File: config.mk
export PLATFORM = asap7
export DESIGN_NAME = path_entry_ctrl_flat
export DESIGN_NICKNAME = d
export VERILOG_FILES = /design/src/rtl/path_entry_pkg.sv /design/src/rtl/path_entry_ctrl_if.sv /design/src/rtl/sync_2ff.sv /design/src/rtl/path_entry_ctrl.sv /design/src/flat_wrapper.sv
export SDC_FILE = /design/constraint.sdc
export NUM_CORES = 1
export LEC_CHECK = 0
export ABC_AREA = 1
export BUFFER_PORTS_ARGS = -buffer_cell BUFx4_ASAP7_75t_R
export CORE_AREA = 0.5 0.5 5.9 6.1
export CORNER = BC
export DETAILED_ROUTE_END_ITERATION = 10
export DIE_AREA = 0 0 6.4 6.6
export GPL_ROUTABILITY_DRIVEN = 0
export PLACE_DENSITY = 0.81
export SYNTH_ARGS = -nofsm -noshare
export SYNTH_HDL_FRONTEND = slang
export SYNTH_HIERARCHICAL = 1
export SYNTH_MINIMUM_KEEP_SIZE = 0
export SYNTH_SLANG_ARGS = --single-unit
File: constraint.sdc
# times in ps, capacitances in fF
create_clock -name clk -period 270 [get_ports clk]
set_clock_uncertainty 5 [all_clocks]
set_input_delay 40.5 -clock clk [delete_from_list [all_inputs] [get_ports clk]]
set_output_delay 40.5 -clock clk [all_outputs]
set_load 1 [all_outputs]
File: src/rtl/path_entry_pkg.sv
`default_nettype none
// ============================================================================
//  Module   : path_entry_pkg
//  Purpose  : Shared types and constants for the path-entry controller:
//             debounce FSM state encoding, largest accepted digit and the
//             saturation limit of the strobe counter.
//  Revision : 1.0  initial release
// ============================================================================
package path_entry_pkg;

  // Debounce FSM states
  typedef enum logic [1:0] {
    ST_IDLE         = 2'd0,
    ST_PRESS_WAIT   = 2'd1,
    ST_HELD         = 2'd2,
    ST_RELEASE_WAIT = 2'd3
  } state_t;

  // Largest code treated as a decimal digit when filtering is enabled
  localparam logic [3:0] MAX_DIGIT       = 4'd9;
  // entry_count stops here rather than wrapping
  localparam logic [2:0] ENTRY_COUNT_MAX = 3'd7;

  // True when the code is a decimal digit 0..9
  function automatic logic is_valid_digit(input logic [3:0] code);
    return (code <= MAX_DIGIT);
  endfunction

endpackage
`default_nettype wire

File: src/rtl/path_entry_ctrl_if.sv
`default_nettype none
// ============================================================================
//  Module   : path_entry_ctrl_if
//  Purpose  : Groups the raw operator inputs and the digit-strobe outputs of
//             the path-entry controller. The controller uses the slave view,
//             whoever drives the button/switches uses the master view.
//  Revision : 1.0  initial release
// ============================================================================
interface path_entry_ctrl_if;

  logic       btn_raw;       // bouncing "enter" button, 1 = pressed
  logic [3:0] sw_raw;        // path-digit switches, unsynchronized
  logic       insere;        // one-cycle strobe: new accepted digit
  logic [3:0] path_input;    // registered digit, valid while insere = 1
  logic       invalid_flag;  // one-cycle strobe: rejected code
  logic [2:0] entry_count;   // strobes since reset, saturating at 7

  modport master (
    output btn_raw, sw_raw,
    input  insere, path_input, invalid_flag, entry_count
  );

  modport slave (
    input  btn_raw, sw_raw,
    output insere, path_input, invalid_flag, entry_count
  );

endinterface
`default_nettype wire

File: src/rtl/sync_2ff.sv
`default_nettype none
// ============================================================================
//  Module   : sync_2ff
//  Purpose  : Two-flop synchronizer, WIDTH bits wide, two cycles of latency.
//             Each bit is synchronized independently; multi-bit users must
//             tolerate bits settling on different cycles.
//  Revision : 1.0  initial release
// ============================================================================
module sync_2ff #(
  parameter int WIDTH = 1
) (
  input  logic             clk,
  input  logic             reset,
  input  logic [WIDTH-1:0] d,
  output logic [WIDTH-1:0] q
);

  logic [WIDTH-1:0] meta_d, meta_q;
  logic [WIDTH-1:0] sync_d, sync_q;

  // Next values of the two synchronizer stages
  always_comb begin
    meta_d = d;
    sync_d = meta_q;
  end

  // Synchronizer chain, cleared asynchronously
  always_ff @(posedge clk or posedge reset) begin
    if (reset) begin
      meta_q <= '0;
      sync_q <= '0;
    end else begin
      meta_q <= meta_d;
      sync_q <= sync_d;
    end
  end

  assign q = sync_q;

endmodule
`default_nettype wire

File: src/rtl/path_entry_ctrl.sv
`default_nettype none
// ============================================================================
//  Module   : path_entry_ctrl
//  Purpose  : Debounces the "enter" button and, once per debounced press,
//             captures the switch code and strobes it to the path checker.
//             Optional build macro DIGIT_FILTER_EN: codes above 9 raise
//             invalid_flag instead of insere and leave path_input and
//             entry_count untouched.
//  Revision : 1.0  initial release
// ============================================================================
module path_entry_ctrl
  import path_entry_pkg::*;
#(
  parameter int DEBOUNCE_CYCLES = 16
) (
  input  logic              clk,
  input  logic              reset,
  path_entry_ctrl_if.slave  bus
);

  localparam int              CNT_W      = $clog2(DEBOUNCE_CYCLES) + 1;
  localparam logic [CNT_W-1:0] CNT_TARGET = CNT_W'(DEBOUNCE_CYCLES);
  localparam logic [CNT_W-1:0] CNT_ONE    = CNT_W'(1);

  logic       btn_sync;
  logic [3:0] sw_sync;

  state_t           state_d, state_q;
  logic [CNT_W-1:0] cnt_d, cnt_q;
  logic             insere_d, insere_q;
  logic             invalid_d, invalid_q;
  logic [3:0]       path_d, path_q;
  logic [2:0]       count_d, count_q;

  sync_2ff #(.WIDTH(1)) u_sync_btn (
    .clk   (clk),
    .reset (reset),
    .d     (bus.btn_raw),
    .q     (btn_sync)
  );

  sync_2ff #(.WIDTH(4)) u_sync_sw (
    .clk   (clk),
    .reset (reset),
    .d     (bus.sw_raw),
    .q     (sw_sync)
  );

  // Debounce FSM next state; the press is accepted one cycle after the
  // counter has reached DEBOUNCE_CYCLES, which is where the switches are
  // sampled and the strobe is launched.
  always_comb begin
    state_d   = state_q;
    cnt_d     = cnt_q;
    insere_d  = 1'b0;
    invalid_d = 1'b0;
    path_d    = path_q;
    count_d   = count_q;

    case (state_q)
      ST_IDLE: begin
        if (btn_sync) begin
          state_d = ST_PRESS_WAIT;
          cnt_d   = CNT_ONE;
        end
      end

      ST_PRESS_WAIT: begin
        if (!btn_sync) begin
          state_d = ST_IDLE;
          cnt_d   = '0;
        end else if (cnt_q >= CNT_TARGET) begin
          state_d = ST_HELD;
          cnt_d   = '0;
`ifdef DIGIT_FILTER_EN
          if (!is_valid_digit(sw_sync)) begin
            invalid_d = 1'b1;
          end else begin
            insere_d = 1'b1;
            path_d   = sw_sync;
            count_d  = (count_q == ENTRY_COUNT_MAX) ? count_q : count_q + 3'd1;
          end
`else
          insere_d = 1'b1;
          path_d   = sw_sync;
          count_d  = (count_q == ENTRY_COUNT_MAX) ? count_q : count_q + 3'd1;
`endif
        end else begin
          cnt_d = cnt_q + CNT_ONE;
        end
      end

      ST_HELD: begin
        // A long hold never re-triggers; only a release leaves this state
        if (!btn_sync) begin
          state_d = ST_RELEASE_WAIT;
          cnt_d   = CNT_ONE;
        end
      end

      ST_RELEASE_WAIT: begin
        if (btn_sync) begin
          // Release bounce: back to HELD without a new strobe
          state_d = ST_HELD;
          cnt_d   = '0;
        end else if (cnt_q >= CNT_TARGET) begin
          state_d = ST_IDLE;
          cnt_d   = '0;
        end else begin
          cnt_d = cnt_q + CNT_ONE;
        end
      end

      default: begin
        state_d = ST_IDLE;
        cnt_d   = '0;
      end
    endcase
  end

  // State, counter and registered outputs
  always_ff @(posedge clk or posedge reset) begin
    if (reset) begin
      state_q   <= ST_IDLE;
      cnt_q     <= '0;
      insere_q  <= 1'b0;
      invalid_q <= 1'b0;
      path_q    <= 4'b0000;
      count_q   <= 3'd0;
    end else begin
      state_q   <= state_d;
      cnt_q     <= cnt_d;
      insere_q  <= insere_d;
      invalid_q <= invalid_d;
      path_q    <= path_d;
      count_q   <= count_d;
    end
  end

  assign bus.insere       = insere_q;
  assign bus.invalid_flag = invalid_q;
  assign bus.path_input   = path_q;
  assign bus.entry_count  = count_q;

endmodule
`default_nettype wire

File: src/flat_wrapper.sv
// flat-port wrapper written by rule: the top's interface ports become plain ports
module path_entry_ctrl_flat import path_entry_pkg::*;
#(
  parameter int DEBOUNCE_CYCLES = 16
)
  (clk, reset, bus_btn_raw, bus_sw_raw, bus_insere, bus_path_input, bus_invalid_flag, bus_entry_count);
  path_entry_ctrl_if bus_i ();
  input  logic clk;
  input  logic reset;
  input wire logic [$bits(bus_i.btn_raw)-1:0] bus_btn_raw;
  input wire logic [$bits(bus_i.sw_raw)-1:0] bus_sw_raw;
  output wire logic [$bits(bus_i.insere)-1:0] bus_insere;
  output wire logic [$bits(bus_i.path_input)-1:0] bus_path_input;
  output wire logic [$bits(bus_i.invalid_flag)-1:0] bus_invalid_flag;
  output wire logic [$bits(bus_i.entry_count)-1:0] bus_entry_count;
  assign bus_i.btn_raw = bus_btn_raw;
  assign bus_i.sw_raw = bus_sw_raw;
  assign bus_insere = bus_i.insere;
  assign bus_path_input = bus_i.path_input;
  assign bus_invalid_flag = bus_i.invalid_flag;
  assign bus_entry_count = bus_i.entry_count;
  path_entry_ctrl #(.DEBOUNCE_CYCLES(DEBOUNCE_CYCLES)) u_core (.clk(clk), .reset(reset), .bus(bus_i));
endmodule
# Word level (Yosys, flattened, before mapping)
# Index checks and enable logic that the tools add are counted.
[classes] n_addsub=2 order_cmp=1 n_eq_ne=8 muxes=16 bitwise_logic=1 reduce_logical=5
[op_table] operator="5-bit two-way mux" count=5
[op_table] operator="5-bit one-hot mux with 4 select lines" count=1
[op_table] operator="2-bit two-way mux" count=6
[op_table] operator="2-bit one-hot mux with 4 select lines" count=1
[op_table] operator="4-bit AND reduction" count=2
[op_table] operator="3-bit by 2-bit inequality test with 1-bit output, second input constant" count=2
[op_table] operator="5-bit by 1-bit adder with 5-bit output, second input constant" count=1
[op_table] operator="5-bit >= comparator, second input constant" count=1
[op_table] operator="2-bit == test, second input constant" count=2
[op_table] operator="2-bit inequality test, second input constant" count=2
[op_table] operator="3-bit by 1-bit adder with 3-bit output, second input constant" count=1
[op_table] operator="3-bit == test, second input constant" count=1
[op_table] operator="1-bit two-way mux" count=3
[op_table] operator="3-bit AND reduction" count=1
[op_table] operator="2-bit by 1-bit == test with 1-bit output, second input constant" count=1
[op_table] operator="2-bit zero test" count=1
[op_table] operator="2-bit AND reduction" count=1
[op_table] operator="1-bit NOT" count=1
[word_totals] ff_bits=25 in_bits=7 out_inout_bits=9

# Longest topological paths before layout
# Gate-level depths: netlist of run 1.
[logic_depth] depth_word=4 ltp_mapped=6

# By module
# The synthesis of run 1 kept the hierarchy.
[modules_own_cells] mod="path_entry_ctrl" n_inst=1 cells_per_inst=80 area_per_inst_um2=11.810 seq_area_each_um2=5.686
[modules_own_cells] mod="sync_2ff at u_core.u_sync_sw" n_inst=1 cells_per_inst=18 area_per_inst_um2=3.732 seq_area_each_um2=3.033
[modules_own_cells] mod="sync_2ff at u_core.u_sync_btn" n_inst=1 cells_per_inst=6 area_per_inst_um2=1.021 seq_area_each_um2=0.758

# Worst setup path before layout of run 1
# No wires, ideal clock.
[synth_path] path_kind="register -> register" start="register u_core.cnt_q[4]" end="register u_core.count_q[0] (netlist: u_core/bus.entry_count[0])" setup_time_ps=15.2 arrival_time_ps=121.7 setup_slack_ps=128.1 stages_incl_launch_ff=6 period_less_slack_ps=141.9 path_cell_list="DFFASRHQNx1 NOR2x2 INVx4 NOR2x2 NAND2x2 XOR2x1"
[synth_between] elab_chain_len=2
[synth_lines] item="start: declaration" line_no="path_entry_ctrl.sv:29" source="logic [CNT_W-1:0] cnt_d, cnt_q;"
[synth_lines] item="start signal: assignment" line_no="path_entry_ctrl.sv:132" source="cnt_q <= cnt_d;"
[synth_lines] item="5-bit >= comparator" line_no="path_entry_ctrl.sv:72" source="end else if (cnt_q >= CNT_TARGET) begin"
[synth_lines] item="4-bit AND reduction (no line)"
[synth_lines] item="end signal: assignment" line_no="path_entry_ctrl.sv:136" source="count_q <= count_d;"
[synth_lines] item="end: declaration" line_no="path_entry_ctrl.sv:33" source="logic [2:0] count_d, count_q;"
# No other way between the ends.
# A chain may end at the register's enable or synchronous reset.

# Worst setup path after layout of run 1
[layout_path] start="register u_core.count_q[1] (netlist: u_core/bus.entry_count[1])" end="output port bus_entry_count[1]"
[layout_lines] item="end: declaration" line_no="flat_wrapper.sv:15" source="output wire logic [$bits(bus_i.entry_count)-1:0] bus_entry_count;"
# No word-level cell between the ends.

==> results.toml, run 1 <==
[route]
routed_via_density = 4.49
avgRoutedWirePerCell_um = 1.02
wl_m2_um = 61
wl_m4_um = 13
wl_um = 191
antenna_left = 0
drt_iter0_drc = 19
vias = 845
wl_m3_um = 111
first_pass_iters = 3
drc = 0
highest_layer = "M5"

[clock_network]
cts_buffers = 3
htree_levels = 1
ctsHoldBuffers = 6
cts.sinks = 25
cts_setup_buffers = 0
root_buffer = "BUFx2"
tritoncts = "built"
insertion_delay_ps = 37
post_cts_resized = 0
cts_buffer_depth = 2
clk_pin_slew_worst_paths_ps = 32

[critical_path]
end_kind = "primary output"
cp.required_ps = 225
cp_max_fo = 3
arrival_ps = 127
worstSetupPathType = "reg -> out"
start_kind = "flop"

[global_routing]
grt_use_total = 0.0687
grt_start_max_net_pins = 16
grt_pass1_vias = 897
grt_pass1_wl_um = 364
grt_overflow = 0

[place]
place_area_um2 = 19.9
port_buffers = 14
pre_cts_slack_ps = 117
hpwl_um = 162

[synth]
synth_ff_type = "DFFASRHQNx1"
syn_avg_cell_area_um2 = 0.159
synth-seq-cells = 25
yosysWarnings = 35
syn_area_um2 = 16.6
synthCells = 104
ys_types = 21
async_reset_ff_frac = 1.00
ys_seq_area_frac = 0.572

[outcome]
status = "finished clean"

[power_and_ir_drop]
ir_drop_uv = 3820
p_leak_nw = 9.29
powerDensity_nw_per_um2 = 9300

[final_layout]
final_cell_mix = "DFFASRHQNx1 (25), TIEHIx1 (25), INVx1 (16)"
syn_to_final_growth_pct = 24.6
fillers = 161
antenna_cells = 0
drive_gt1_frac = 0.338
stdcell_area_um2 = 20.6
num-nets-final = 156

[floorplanning]
rows = 20
fp.dieH_um = 6.60
ios = 16
initial_utilization = 0.574
die_x_um = 6.40
die-area_um2 = 42.2
core_um2 = 28.9

[timing]
setup_tns_ps = 0
max_slew_margin = 0.725
min_period_over_period = 0.639
fmax_mhz = 5790
finalHoldViolations = 0
finalSetupViolCount = 0
slew_viol_final = 0
tightest_slew_ps = 87.9
min_period_ps = 173
rsz0062_at_grt = "no"
hold-worst-slack_ps = 10.6
fin_ws_ps = 97.4

[hold_path]
hp-class = "in -> reg"

[flow_run]
max-cap-violations = 0
## final cells by class
type                    instances  area (µm²)  area share
repair buffers                 20        1.87      0.0904
tie cells                      26        1.14      0.0551
multi-input cells              44        5.03       0.244
well taps                      40        1.17      0.0565
clock inverters                 1      0.0875     0.00424
clock buffers                   3       0.219      0.0106
inverters                      29        1.66      0.0805
flip-flops and latches         25        9.48       0.459
## where the power goes
part / leakage [nW] / switching (mW) / internal [mW] / total, mW
registers: 2.73 / 0.00586 / 0.0984 / 0.104
logic: 6.37 / 0.0155 / 0.0114 / 0.0269
clock network: 0.196 / 0.0429 / 0.0179 / 0.0608
## worst max-delay path: stages (launching register included)
cell and delay (ps):
DFFASRHQNx1 54, INVx1 16, BUFx4 21
## cells in the mapped netlist, types with 2 or more instances
cell / number / area, µm²
OAI21x1: 5 / 0.583
NAND2x1: 14 / 1.22
NAND3x1: 3 / 0.481
DFFASRHQNx1: 25 / 9.48
AO21x1: 2 / 0.175
INVx1: 16 / 0.700
INVx3: 12 / 0.875
XOR2x2: 3 / 0.481
NOR2x1: 4 / 0.350
OA21x2: 4 / 0.408
TIEHIx1: 3 / 0.131
NOR2x2: 3 / 0.437
NAND2x2: 2 / 0.292
## cells by family (layout without fill, tap and decap cells)
group / after synthesis / after routing / share of synthesized area
XOR/XNOR: 5 / 5 / 0.0493
buffers and inverters: 31 / 53 / 0.114
AND/OR/NAND/NOR: 26 / 26 / 0.168
flip-flops: 25 / 25 / 0.572
other: 4 / 26 / 0.0106
AO/OA/AOI/OAI: 13 / 13 / 0.0863
## per-stage QoR
step / power (mW) / cells / util
2_1_floorplan: 0.128 / 126 / -
3_3_place_gp: 0.132 / 178 / 0.689
3_5_place_dp: 0.132 / 178 / 0.689
4_1_cts: 0.193 / 188 / 0.715
5_1_grt: 0.199 / 188 / 0.715
6_report: 0.192 / 188 / 0.715
## path summary, 6_finish.rpt
check | end | slack, ps | cells after the start | startpoint
worst max-delay path | bus_entry_count[1] | 97 | 2 | u_core/bus.entry_count[1]
worst min-delay path | u_core/u_sync_sw/meta_q[0] | 11 | 2 | bus_sw_raw[0]
worst max register to register | u_core/bus.entry_count[0] | 112 | 5 | u_core/state_q[0]
worst min register to register | u_core/u_sync_sw/q[3] | 30 | 1 | u_core/u_sync_sw/meta_q[3]
max in group asynchronous | u_core/bus.path_input[0] | 206 | 3 | reset
min in group asynchronous | u_core/u_sync_btn/meta_q | 11 | 3 | reset
## metal layers
layer,GRT usage,vias up
M7,0,-
M6,0,0
M5,0.0284,0
M4,0.0226,6
M3,0.153,29
M2,0.132,457
M1,-,353
## state kept, by name, summed over array words and instances, names as in the netlist
signal	count
u_core/bus.path_input	4
u_core/u_sync_btn/q	1
u_core/u_sync_btn/meta_q	1
u_core/u_sync_sw/q	4
u_core/bus.insere	1
u_core/bus.entry_count	3
u_core/state_q	2
u_core/u_sync_sw/meta_q	4
u_core/cnt_q	5
(Power assumes the default switching activity.)
==> run 2: changes to the inputs <==
--- a/config.mk
+++ b/config.mk
@@ -7,12 +7,12 @@
 export LEC_CHECK = 0
 export ABC_AREA = 1
 export BUFFER_PORTS_ARGS = -buffer_cell BUFx4_ASAP7_75t_R
-export CORE_AREA = 0.5 0.5 5.9 6.1
+export CORE_AREA = 0.5 0.5 6.1 6.3
 export CORNER = BC
 export DETAILED_ROUTE_END_ITERATION = 10
-export DIE_AREA = 0 0 6.4 6.6
+export DIE_AREA = 0 0 6.6 6.8
 export GPL_ROUTABILITY_DRIVEN = 0
-export PLACE_DENSITY = 0.81
+export PLACE_DENSITY = 0.76
 export SYNTH_ARGS = -nofsm -noshare
 export SYNTH_HDL_FRONTEND = slang
 export SYNTH_HIERARCHICAL = 1
==> constraint.sdc (replaced) <==
# times in ps, capacitances in fF
create_clock -name clk -period 180 [get_ports clk]
set_clock_uncertainty 5 [all_clocks]
set_input_delay 27 -clock clk [delete_from_list [all_inputs] [get_ports clk]]
set_output_delay 27 -clock clk [all_outputs]
set_load 1 [all_outputs]
==> run 2 against run 1 <==
- design area increased by 2.7%
- total power increased by 50%
- setup slack got worse by 75 ps
- critical path depth unchanged
- critical endpoint unchanged
- highest routed layer unchanged
==> results.toml, run 2 (same netlist as run 1, synthesis figures left out) <==
[global_routing]
grt_start_max_net_pins = 16
busiest_layer = "M3"
grt_pass1_vias = 906
grt_overflow = 0
grt_use_m4 = 0.0201
grt_use_m2 = 0.133
grt_use_total = 0.0664
grt_pass1_wl_um = 358
grt_use_m3 = 0.140

[critical_path]
worstSetupPathType = "reg -> out"
arrival_ps = 126
cp_max_fo = 3
cp_slowest_cell = "DFFASRHQNx1"
start_kind = "flop"
cp_top_family = "flip-flops"
end_kind = "primary output"
cp_cell_sequence = "INVx1 -> BUFx4"
cp.required_ps = 148
max_stage_delay_ps = 53
crit_buf_inv = 2

[clock_network]
cts_buffers = 3
root_buffer = "BUFx2"
htree_levels = 1
tritoncts = "built"
cts_setup_buffers = 0
cts.sinks = 25
cts_buffer_depth = 2
insertion_delay_ps = 36
clk_pin_slew_worst_paths_ps = 28

[route]
drc = 0
drt_iter0_drc = 11
avgRoutedWirePerCell_um = 0.949
antenna_left = 0
first_pass_iters = 3
vias = 903
wl_um = 187
routed_via_density = 4.58

[timing]
finalSetupViolCount = 0
tightest_slew_ps = 89.8
max_slew_margin = 0.719
min_period_over_period = 0.875
slew_viol_final = 0
min_period_ps = 158
finalHoldViolations = 0
setup_tns_ps = 0
fmax_mhz = 6350
rsz0062_at_grt = "no"

[place]
port_buffers = 14
hpwl_um = 156
place_area_um2 = 20.0

[power_and_ir_drop]
p_leak_nw = 9.58
ir_drop_uv = 7900
powerDensity_nw_per_um2 = 13600

[final_layout]
stdcell_area_um2 = 21.2
drive_gt1_frac = 0.368
syn_to_final_growth_pct = 28.0
antenna_cells = 0
num-nets-final = 163
largest_reg_flops = 5
top_register = "u_core/cnt_q"
final_cell_mix = "DFFASRHQNx1 (25), TIEHIx1 (25), BUFx2 (17)"

[outcome]
status = "finished clean"

[floorplanning]
fp.dieH_um = 6.80
rows = 21
initial_utilization = 0.530
core_um2 = 31.2
ios = 16
die-area_um2 = 44.9
die_x_um = 6.60

[hold_path]
hp-class = "in -> async"

[flow_run]
max-cap-violations = 0
[run 2: cell types whose count changed in the layout (fill, tap and decap cells not counted)]
cell | before | now
BUFx2 | 9 | 17
INVx4 | 2 | 1
[run 2: area by class of cell]
| class | count | area (µm²) |
|---|---|---|
| multi-input cells | 44 | 5.03 |
| inverters | 29 | 1.66 |
| clock buffers | 4 | 0.292 |
| repair buffers | 27 | 2.38 |
| fillers | 171 | 10.0 |
| well taps | 42 | 1.22 |
| tie cells | 26 | 1.14 |
| flip-flops and latches | 25 | 9.48 |
[run 2: what timing repair did]
item	CTS	global route
hold buffers	13	0
endpoints found under the hold margin	15	0
gates resized for setup	0	0
[run 2: per-layer routing]
metal / wire length (µm) / up-vias
M6: 0 / 0
M5: 6 / 0
M3: 103 / 27
M7: 0 / -
M1: - / 367
M4: 11 / 9
M2: 65 / 500
[run 2: worst min-delay path, stage by stage]
cell and delay (ps):
BUFx2 10, BUFx2 12, BUFx4 19, INVx3 10
[run 2: where the power goes]
part,internal (mW),switching (mW)
Combinational,0.0196,0.0241
Sequential,0.148,0.00871
Clock,0.0299,0.0578
[run 2: worst paths after layout]
check	from	end	slack [ps]	depth (start not counted)
setup / recovery	u_core/bus.entry_count[1]	bus_entry_count[1]	22	2
hold / removal	reset	u_core/u_sync_sw/q[1]	11	4
max in group asynchronous	reset	u_core/cnt_q[2]	118	4
min in group clk	bus_btn_raw	u_core/u_sync_btn/meta_q	12	3
setup reg to reg	u_core/state_q[0]	u_core/bus.path_input[3]	24	3
hold reg to reg	u_core/u_sync_sw/meta_q[1]	u_core/u_sync_sw/q[1]	27	1
[run 2: per-stage QoR]
stage,setup WS (ps),cells,util,hold WS [ps],power (mW)
floorplan,38.1,126,-,7.67,0.192
global placement,29.8,180,0.639,27.9,0.197
detailed placement,27.1,180,0.639,28.0,0.198
CTS,21.8,197,0.679,10.3,0.290
global route,16.9,197,0.679,8.71,0.298
finish,22.4,197,0.679,11.2,0.288
==> run 3: changes to the inputs <==
--- a/config.mk
+++ b/config.mk
@@ -13,6 +13,7 @@
 export DIE_AREA = 0 0 6.6 6.8
 export GPL_ROUTABILITY_DRIVEN = 0
 export PLACE_DENSITY = 0.76
+export REMOVE_ABC_BUFFERS = 1
 export SYNTH_ARGS = -nofsm -noshare
 export SYNTH_HDL_FRONTEND = slang
 export SYNTH_HIERARCHICAL = 1
==> run 3 against run 2 <==
- sequential power is essentially flat
- critical path depth is the same
- global-route usage grew 0.28 points
- fmax shrank 1.7%
- total power grew 2.1%
- core utilization shrank 0.19 points
- non-clock buffer count shrank 1
- via count grew 2.0%
- register-to-register slack lost 3 ps
- die area is the same
- critical path type unchanged
- largest cell class unchanged
- largest power group unchanged
- highest routed layer unchanged
==> results.toml, run 3 (same netlist as run 1, synthesis figures left out) <==
[route]
vias = 921
routed_via_density = 4.70
drt_iter0_drc = 39
wl_m4_um = 11
highest_layer = "M5"
avgRoutedWirePerCell_um = 1.09
antenna_left = 0
first_pass_iters = 2
wl_um = 213
wl_m3_um = 127
drc = 0
wl_m2_um = 68

[timing]
tightest_slew_ps = 93.5
hold-worst-slack_ps = 9.76
setup_tns_ps = 0
finalHoldViolations = 0
min_period_ps = 160
rsz0062_at_grt = "no"
finalSetupViolCount = 0
max_slew_margin = 0.708
min_period_over_period = 0.891
fmax_mhz = 6240
slew_viol_final = 0

[power_and_ir_drop]
power_mw = 0.294
cell_internal_pwr_mw = 0.194
p_comb_frac = 0.148
powerDensity_nw_per_um2 = 13900
swShare = 0.340
ir_drop_uv = 8590
seqPwrFrac = 0.534
clkPwrFrac = 0.318
p_leak_nw = 9.55
p_sw_mw = 0.0997

[place]
hpwl_um = 165
port_buffers = 14

[final_layout]
num-nets-final = 162
largest_reg_flops = 5
drive_gt1_frac = 0.364
final_cell_mix = "DFFASRHQNx1 (25), TIEHIx1 (25), INVx1 (16)"
fin_util = 0.677
antenna_cells = 0
syn_to_final_growth_pct = 27.6
top_register = "u_core/cnt_q"

[hold_path]
min_from = "bus_sw_raw[1]"
whs_endpoint = "u_core/u_sync_sw/meta_q[1]"
hp-class = "in -> reg"
worstHoldPathCells = 3

[clock_network]
clk_pin_slew_worst_paths_ps = 33
cts_buffer_depth = 2
tritoncts = "built"
insertion_delay_ps = 37
htree_levels = 1
post_cts_resized = 0
cts.sinks = 25
root_buffer = "BUFx2"
cts_buffers = 3

[floorplanning]
fp.dieH_um = 6.80
ios = 16
initial_utilization = 0.530
core_um2 = 31.2
rows = 21
die-area_um2 = 44.9
die_x_um = 6.60

[critical_path]
end_kind = "primary output"
cp_max_fo = 4
reg2reg_setup_slack_ps = 21
cp.required_ps = 148
regToRegEndpoint = "u_core/bus.path_input[0]"
arrival_ps = 128
start_kind = "flop"
worstSetupPathType = "reg -> out"
r2r_start = "u_core/state_q[0]"
worst_r2r_path_depth = 3

[outcome]
status = "finished clean"

[global_routing]
grt_start_max_net_pins = 16
grt_use_total = 0.0692
grt_pass1_vias = 919
grt_pass1_wl_um = 381
grt_overflow = 0

[flow_run]
max-cap-violations = 0
[run 3: changes by cell type in the layout (fill, tap and decap cells not counted), sizes merged]
cell,previous run,this run
INV,29,30
BUF,31,29
[run 3: worst max-delay path, stage by stage (launching register included)]
cell and delay [ps]:
DFFASRHQNx1 61, INVx1 11, BUFx4 19
[run 3: worst max-delay path by stage]
stage                                          from                   endpoint  cells after the start
after floorplan                   u_core/state_q[0]  u_core/bus.entry_count[0]                      5
after global placement            u_core/state_q[0]  u_core/bus.entry_count[0]                      5
after detailed placement          u_core/state_q[0]  u_core/bus.entry_count[0]                      5
after CTS                 u_core/bus.entry_count[0]         bus_entry_count[0]                      2
after global routing      u_core/bus.entry_count[0]         bus_entry_count[0]                      2
final                     u_core/bus.entry_count[0]         bus_entry_count[0]                      2
[run 3: power by group through the flow]
stage | clock network, mW | registers (mW) | logic, mW
after CTS | 0.0935 | 0.157 | 0.0431
after global routing | 0.100 | 0.157 | 0.0457
after detailed placement | 0 | 0.161 | 0.0374
after global placement | 0 | 0.161 | 0.0368
after floorplan | 0 | 0.160 | 0.0302
final | 0.0935 | 0.157 | 0.0433
[run 3: cell type report]
type	instances	area [µm²]
fillers	157	10.1
flip-flops and latches	25	9.48
multi-input cells	44	5.03
repair buffers	26	2.30
inverters	29	1.66
well taps	42	1.22
tie cells	26	1.14
clock buffers	3	0.219
clock inverters	1	0.0875
[run 3: timing repair]
action,in CTS,in global routing
setup buffers,0,0
hold endpoints to repair,15,0
hold buffers,12,0
[run 3: per-stage QoR]
stage	instance area (µm²)	instances	setup WS, ps
after floorplan	17.3	124	32.3
final	21.1	196	19.6
after detailed placement	20.0	180	26.8
after CTS	21.1	196	19.2
after global placement	20.0	180	29.7
after global routing	21.1	196	13.7
[run 3: layer usage]
metal | vias up | GRT usage
M7 | - | 0
M5 | 0 | 0.0182
M2 | 506 | 0.124
M6 | 0 | 0
M4 | 11 | 0.0172
M1 | 366 | -
M3 | 38 | 0.174
